[config.mk]
export PLATFORM = asap7
export DESIGN_NAME = mem_responder
export DESIGN_NICKNAME = d
export VERILOG_FILES = /design/src/rtl/mem_pkg.sv /design/src/rtl/responder_ram.sv /design/src/rtl/mem_responder.sv
export SDC_FILE = /design/constraint.sdc
export NUM_CORES = 2
export LEC_CHECK = 0
export ABC_AREA = 1
export BUFFER_PORTS_ARGS = -buffer_cell BUFx4_ASAP7_75t_R
export CORE_MARGIN = 1
export CORE_UTILIZATION = 55
export CORNER = TC
export DETAILED_ROUTE_END_ITERATION = 10
export PLACE_DENSITY = 0.84
export RECOVER_POWER = 50
export REMOVE_ABC_BUFFERS = 1
export SETUP_SLACK_MARGIN = 40.0
export SKIP_LAST_GASP = 1
export SYNTH_ARGS = -nofsm -noshare
export SYNTH_HDL_FRONTEND = slang
export SYNTH_SLANG_ARGS = --single-unit
export TNS_END_PERCENT = 100
[constraint.sdc]
# times in ps, capacitances in fF
create_clock -name Clk -period 518 [get_ports Clk]
set_input_delay 77.7 -clock Clk [delete_from_list [all_inputs] [get_ports Clk]]
set_output_delay 77.7 -clock Clk [all_outputs]
set_load 5 [all_outputs]
[src/rtl/mem_pkg.sv]
// Shared definitions for the memory responder.
// Contents: word width, default storage depth, FSM state encoding, and the
// address legality check (word alignment plus range against the storage depth).
package mem_pkg;

   localparam int unsigned WORD_W             = 32;
   localparam int unsigned DEFAULT_DEPTH_LOG2 = 6;

   typedef enum logic [1:0] {
      ST_IDLE   = 2'b00,
      ST_ACCESS = 2'b01,
      ST_RESP   = 2'b10
   } state_e;

   // True when addr is word aligned and its word index fits in 2**depth_log2 words.
   function automatic logic addr_ok(input logic [WORD_W-1:0] addr,
                                    input int unsigned depth_log2);
      logic [WORD_W-1:0] w_hi;
      w_hi = addr >> (depth_log2 + 2);
      return (addr[1:0] == 2'b00) && (w_hi == '0);
   endfunction

endpackage

[src/rtl/responder_ram.sv]
// Single-port word storage for the memory responder.
// Ports:
//   i_clk   - rising-edge clock
//   i_rst_n - async active-low reset (read register only; storage is not cleared)
//   i_en    - access enable for this edge
//   i_we    - 1 = write i_wd to i_addr, 0 = load o_rd from i_addr
//   i_addr  - word index
//   i_wd    - write data
//   o_rd    - registered read data, changes only on an enabled read
module responder_ram #(
   parameter int unsigned ADDR_W = 6,
   parameter int unsigned DATA_W = 32
) (
   input  logic              i_clk,
   input  logic              i_rst_n,
   input  logic              i_en,
   input  logic              i_we,
   input  logic [ADDR_W-1:0] i_addr,
   input  logic [DATA_W-1:0] i_wd,
   output logic [DATA_W-1:0] o_rd
);

   localparam int unsigned DEPTH = 1 << ADDR_W;

   logic [DATA_W-1:0] r_mem [DEPTH];
   logic [DATA_W-1:0] r_rd;

   always_ff @(posedge i_clk) begin
      if (i_en && i_we) begin
         r_mem[i_addr] <= i_wd;
      end
   end

   always_ff @(posedge i_clk or negedge i_rst_n) begin
      if (!i_rst_n) begin
         r_rd <= '0;
      end else if (i_en && !i_we) begin
         r_rd <= r_mem[i_addr];
      end
   end

   assign o_rd = r_rd;

endmodule

[src/rtl/mem_responder.sv]
// Memory-side responder with programmable wait states.
// Accepts one word read/write at a time, stalls WAIT_STATES extra cycles, then
// pulses Ready for one cycle. Misaligned or out-of-range addresses skip storage
// and respond next cycle with Err=1 and RD=0.
// Ports:
//   Clk     - rising-edge clock
//   Reset_n - async active-low reset
//   Req     - request valid, sampled only in IDLE
//   WE      - 1 = write, 0 = read (latched with Req)
//   A       - byte address (latched with Req)
//   WD      - write data (latched with Req)
//   RD      - read data, valid while Ready=1 and Err=0
//   Ready   - one-cycle completion pulse
//   Err     - error qualifier, valid with Ready
//   Busy    - high whenever not IDLE
module mem_responder
   import mem_pkg::*;
#(
   parameter int unsigned DEPTH_LOG2  = DEFAULT_DEPTH_LOG2,
   parameter int unsigned WAIT_STATES = 2
) (
   input  logic              Clk,
   input  logic              Reset_n,
   input  logic              Req,
   input  logic              WE,
   input  logic [WORD_W-1:0] A,
   input  logic [WORD_W-1:0] WD,
   output logic [WORD_W-1:0] RD,
   output logic              Ready,
   output logic              Err,
   output logic              Busy
);

   localparam logic [3:0] WAIT_CNT = 4'(WAIT_STATES);

   state_e                  r_state, w_state_d;
   logic [3:0]              r_cnt, w_cnt_d;
   logic                    r_we;
   logic [DEPTH_LOG2-1:0]   r_idx;
   logic [WORD_W-1:0]       r_wd;
   logic                    r_err, w_err_d;
   // Forces RD to zero after an error until the next read commit replaces it.
   logic                    r_rd_zero, w_rd_zero_d;
   logic                    w_accept;
   logic                    w_commit;
   logic                    w_addr_ok;
   logic [WORD_W-1:0]       w_ram_rd;

   assign w_addr_ok = addr_ok(A, DEPTH_LOG2);

   always_comb begin
      w_state_d   = r_state;
      w_cnt_d     = r_cnt;
      w_err_d     = r_err;
      w_rd_zero_d = r_rd_zero;
      w_accept    = 1'b0;
      w_commit    = 1'b0;
      unique case (r_state)
         ST_IDLE: begin
            if (Req) begin
               w_accept = 1'b1;
               if (w_addr_ok) begin
                  w_state_d = ST_ACCESS;
                  w_cnt_d   = WAIT_CNT;
               end else begin
                  w_state_d   = ST_RESP;
                  w_err_d     = 1'b1;
                  w_rd_zero_d = 1'b1;
               end
            end
         end
         ST_ACCESS: begin
            if (r_cnt != 4'd0) begin
               w_cnt_d = r_cnt - 4'd1;
            end else begin
               w_commit  = 1'b1;
               w_state_d = ST_RESP;
               w_err_d   = 1'b0;
               if (!r_we) begin
                  w_rd_zero_d = 1'b0;
               end
            end
         end
         ST_RESP: begin
            w_state_d = ST_IDLE;
            w_err_d   = 1'b0;
         end
         default: begin
            w_state_d = ST_IDLE;
         end
      endcase
   end

   always_ff @(posedge Clk or negedge Reset_n) begin
      if (!Reset_n) begin
         r_state   <= ST_IDLE;
         r_cnt     <= 4'd0;
         r_err     <= 1'b0;
         r_rd_zero <= 1'b0;
      end else begin
         r_state   <= w_state_d;
         r_cnt     <= w_cnt_d;
         r_err     <= w_err_d;
         r_rd_zero <= w_rd_zero_d;
      end
   end

   // Request fields are captured only on acceptance, so later input changes are ignored.
   always_ff @(posedge Clk or negedge Reset_n) begin
      if (!Reset_n) begin
         r_we  <= 1'b0;
         r_idx <= '0;
         r_wd  <= '0;
      end else if (w_accept) begin
         r_we  <= WE;
         r_idx <= A[DEPTH_LOG2+1:2];
         r_wd  <= WD;
      end
   end

   responder_ram #(
      .ADDR_W (DEPTH_LOG2),
      .DATA_W (WORD_W)
   ) u_ram (
      .i_clk   (Clk),
      .i_rst_n (Reset_n),
      .i_en    (w_commit),
      .i_we    (r_we),
      .i_addr  (r_idx),
      .i_wd    (r_wd),
      .o_rd    (w_ram_rd)
   );

   assign RD    = r_rd_zero ? '0 : w_ram_rd;
   assign Ready = (r_state == ST_RESP);
   assign Err   = r_err;
   assign Busy  = (r_state != ST_IDLE);

endmodule

# After elaboration in Yosys (flattened, before gate mapping)
# Memories as Yosys holds them, arrays and structs flattened. A register that Yosys moved wholly into a read port is not among the register bits.
# Cells that the tools add are included.
dict set report totals {
  register_bits 47
  mem_bits_rw 2048
  inputBits 68
  output_inout_bits 35
  elab_cells 55
  memories 1
}
# memory words width rd rd_clocked_by_memory_dff wr line_no
set mem_list {}
lappend mem_list {u_ram.r_mem 64 32 1 1 1 responder_ram.sv:25} ;# logic [DATA_W-1:0] r_mem [DEPTH];
dict set report classes {
  add_sub_neg 1
  eq_ne 8
  mux 22
  reduce_logical 16
}
# op count
set op_table {}
lappend op_table {{32-bit zero test} 1}
lappend op_table {{32-bit 2-to-1 mux} 1}
lappend op_table {{4-bit 2-to-1 mux} 3}
lappend op_table {{2-bit inequality test, second input constant} 6}
lappend op_table {{1-bit 2-to-1 mux} 11}
lappend op_table {{4-bit one-hot mux with 2 select lines} 1}
lappend op_table {{4-bit AND reduction} 2}
lappend op_table {{2-bit 2-to-1 mux} 3}
lappend op_table {{5-bit AND reduction} 1}
lappend op_table {{2-bit zero test} 2}
lappend op_table {{2-bit one-hot mux with 2 select lines} 1}
lappend op_table {{2-bit nonzero test} 2}
lappend op_table {{4-bit nonzero test} 1}
lappend op_table {{4-bit by 1-bit subtractor with 4-bit output, second input constant} 1}
lappend op_table {{1-bit logical AND} 3}
lappend op_table {{1-bit one-hot mux with 3 select lines} 1}
lappend op_table {{3-bit nonzero test} 1}
lappend op_table {{2-bit by 1-bit equality test with 1-bit output, second input constant} 1}
lappend op_table {{2-bit equality test, second input constant} 1}
lappend op_table {{1-bit zero test} 2}
lappend op_table {{1-bit one-hot mux with 2 select lines} 1}
lappend op_table {{2-bit AND reduction} 1}

# Longest topological paths before layout
dict set report logic_depth {
  word_depth 6
  ltp_mapped 12
  ltp_nobuf 9
}

# Hierarchy
# From an unflattened synthesis, not the netlist that was laid out.
dict set report unflattened {
  cells_unflattened 11956
  hier_area_um2 1540.698
}
# module instances cells_per_inst area_per_inst_um2
set by_module_without_submodules {}
lappend by_module_without_submodules {responder_ram 1 11676 1503.869}
lappend by_module_without_submodules {mem_responder 1 280 36.829}

# Least setup slack after synthesis
# OpenSTA, ideal clock, no wires.
dict set report synth_path {
  kind {register to register}
  startpoint {reg r_idx[4]}
  endpoint {mem u_ram.r_mem[27][6]}
  setup_time_ps 17.1
  arrival_time_ps 294.3
  t_required_ps 500.9
  slack_ps 206.5
  stages_incl_launch_ff 11
  path_buffers 4
  period_less_slack_ps 311.5
  path_cell_list {DFFASRHQNx1 INVx2 AND3x1 BUFx3 INVx2 BUFx3 OR4x1 BUFx6f BUFx12f NOR2x1 AO21x2}
}
# element line_no
set synth_lines {}
lappend synth_lines {{start, declared} mem_responder.sv:39} ;# logic [DEPTH_LOG2-1:0] r_idx;
lappend synth_lines {{start signal, assigned} mem_responder.sv:116} ;# r_idx <= A[DEPTH_LOG2+1:2];
lappend synth_lines {{end, declared} responder_ram.sv:25}
# Straight into the memory's write port.

# Final worst setup path
dict set report layout_path {
  startpoint {reg r_idx[0]}
  endpoint {mem u_ram.r_mem[57][26]}
}
# Straight into the memory's write port.

==> flow_summary.ini <==
[status]
status = complete, but fails checks
violations = slew limit, setup timing

[place]
dp_slack_ps = 60.0
dp_hpwl_um = 23600
numPortBuffers = 102
place_inst = 13763
place.gp.congestion = 0.588

[finish]
final_nets = 13411
seq_area_um2 = 627
fillers = 14239
drive_gt1_share_pct = 15.1
fin_cells = 14042
area_delta_synth_final_pct = 1.48
post-route-util_pct = 56.2
n_antenna_cell = 0
multiInputGateArea_um2 = 796

[synthesis]
ys.flop_type = DFFHQNx1
async_reset_ff_share_pct = 3.71
ys_types = 35
yosysWarnings = 1
ys_seq_area_share_pct = 38.3
synth_area_um2 = 1640
ys_ff_latch = 2127
avgSynthCellArea_um2 = 0.120
netlist_instances = 13690

[cts]
cts_buffers = 109
cts_resized = 0
path_clk_slew_ps = 22
root_buffer = BUFx16f
clk_path_buf_depth = 3
htreeDepth = 3
clk_latency_ps = 114
clkSinkCount = 2127
cts_tree = built

[floorplanning]
die_y_um = 56.5
die_x_um = 56.5
coreArea_um2 = 2960
io_pins = 103
rows = 201
die_area_um2 = 3200
initial_core_util_pct = 55.3

[drt]
vias = 107888
drt_pass1_iterations = 5
via_per_inst = 7.68
routedWlPerCell_um = 2.61
drt_wl_total_um = 36600
postRouteAntennaNets = 0
remaining_drc_errors = 0
drtIter0Drc = 2353

[worst_setup_path]
arrival_ps = 650
r2r_slack_ps = -36
required_ps = 614
endpoint_kind = register
worst-setup-path-type = reg -> reg
r2r_end = u_ram.r_mem[57][26]
reg2reg_depth = 7
path_max_fanout = 62
startpoint_type = register
r2r-start = r_idx[0]

[timing]
layout_min_cycle_time_ps = 554
rsz0062_at_grt = no
layout_setup_ws_ps = -36.4
final-setup-viol-count = 212
hold_ws_ps = 19.1
max_freq_mhz = 1800
hold_viol = 0
final.period_utilization_pct = 107
finalMaxSlewViolations = 60
relSlewSlack_pct = -3.66
final.setup_skew_ps = 15.5
tightest_slew_ps = 332

[grt]
gr-total-overflow = 0
grt_pass1_wl_um = 54200
grt_pass1_vias = 95076
grt_max_degree = 105
grt_usage_pct = 13.4

[power_and_ir_drop]
p_leak_nw = 1630
ir_worst_vdd_uv = 7440
power_w = 0.0145
p_per_area_nw_per_um2 = 8720

[worst_hold_path]
hold_depth = 3
hold_path.startpoint = A[2]
min_to = r_idx[0]
min_path_type = in -> reg

[flow_run]
maxCapViolCount = 0
-- cells in the final DEF (no fill, tap or decap), drive strengths merged --
master     count
OAI21        909
AOI22         14
CKINVDC        4
DFFASRHQN     79
AOI21        462
INV         2105
NOR2        3727
OAI22          9
NAND2        515
AO21        2416
NAND3          5
NOR3          71
AND3          14
OR3           35
OR4           32
DFFHQN      2048
TIEHI         79
BUF          767
AOI211         2
AND2          37
AND4           3
OA21         104
-- critical path, cell delays in order (launching register included) --
cell and delay (ps):
DFFASRHQNx1 61, BUFx6f 27, CKINVDCx14 14, NAND2x1 125
OR3x1 37, BUFx2 91, NOR2x1 31, AO21x1 28
-- cell usage after synthesis (84+ instances only) --
cell	n	area share [%]
BUFx3	199	1.1
NAND2x1	511	2.7
AOI21x1	462	3.3
OAI21x1	909	6.5
BUFx2	524	2.3
BUFx6f	243	2.2
DFFHQNx1	2048	36
AO21x1	1342	7.2
AO21x2	1074	6.7
OA21x2	104	0.65
NOR2x1	3726	20
BUFx12f	84	1.3
INVx1	2066	5.5
-- sequential cells by signal, summed over array words and instances (netlist names) --
register and flops:
r_cnt 4, u_ram.r_mem 2048, r_we 1, Err 1
r_state 2, r_idx 6, r_rd_zero 1, r_wd 32
u_ram.o_rd 32
-- stage by stage --
step | setup TNS [ps] | cell area (um^2)
after floorplan | - | 1520
after global placement | 0 | 1600
after CTS | 0 | 1660
after global routing | 0 | 1660
after detailed placement | 0 | 1600
final | -3799 | 1660
-- final cells by class --
type | count | share of cell area (%)
Multi-Input combinational cell | 8355 | 47.9
Tap cell | 605 | 1.06
Sequential cell | 2127 | 37.8
Tie cell | 79 | 0.208
Inverter | 2079 | 5.52
Clock inverter | 30 | 0.198
Clock buffer | 175 | 3.51
Timing Repair Buffer | 592 | 3.80
-- where the power goes --
group / internal, W / leakage (nW) / switching (W)
Sequential: 0.00513 / 461 / 0.000320
Combinational: 0.000892 / 1080 / 0.00387
Clock: 0.00251 / 96.1 / 0.00175
Total: 0.00853 / 1630 / 0.00594
-- kinds of logic (layout without fill, tap and decap cells) --
logic type | count (synthesis) | in the layout | share of synthesized area [%]
compound gates | 3916 | 3916 | 24.5
other cells | 1 | 79 | 0.00267
simple gates | 4439 | 4439 | 24.1
buf+inv | 3207 | 2876 | 13.0
flops | 2127 | 2127 | 38.3
-- how the worst max path moves through the flow --
stage          slack [ps]        from  cells after the start                  end
2_1_floorplan      -14512    r_idx[0]                      4  u_ram.r_mem[33][10]
6_report              -36    r_idx[0]                      7  u_ram.r_mem[57][26]
3_5_place_dp           60    r_idx[1]                      7  u_ram.r_mem[49][25]
3_3_place_gp           64    r_idx[1]                      7  u_ram.r_mem[49][20]
5_1_grt                24  r_state[0]                      8  u_ram.r_mem[51][27]
4_1_cts                51    r_idx[1]                      7  u_ram.r_mem[49][23]
-- timing repair --
action | in CTS | in global routing
endpoints found under the hold margin | 87 | 0
setup buffers | 0 | 3
hold buffers | 71 | 0
setup endpoints to repair | 0 | 51
-- layer usage --
layer  track usage (%)  vias up  share of wire (%)  wire [um]
M1                   -    41317                  -          -
M2                31.9    58411                 34      12300
M3                27.9     7619                 49      17900
M4                3.22      533                 15       5490
M5                2.04        8                2.4        883
M6                   0        0              0.046         17
M7                   0        -                  0          0
(Power assumes the default switching activity.)
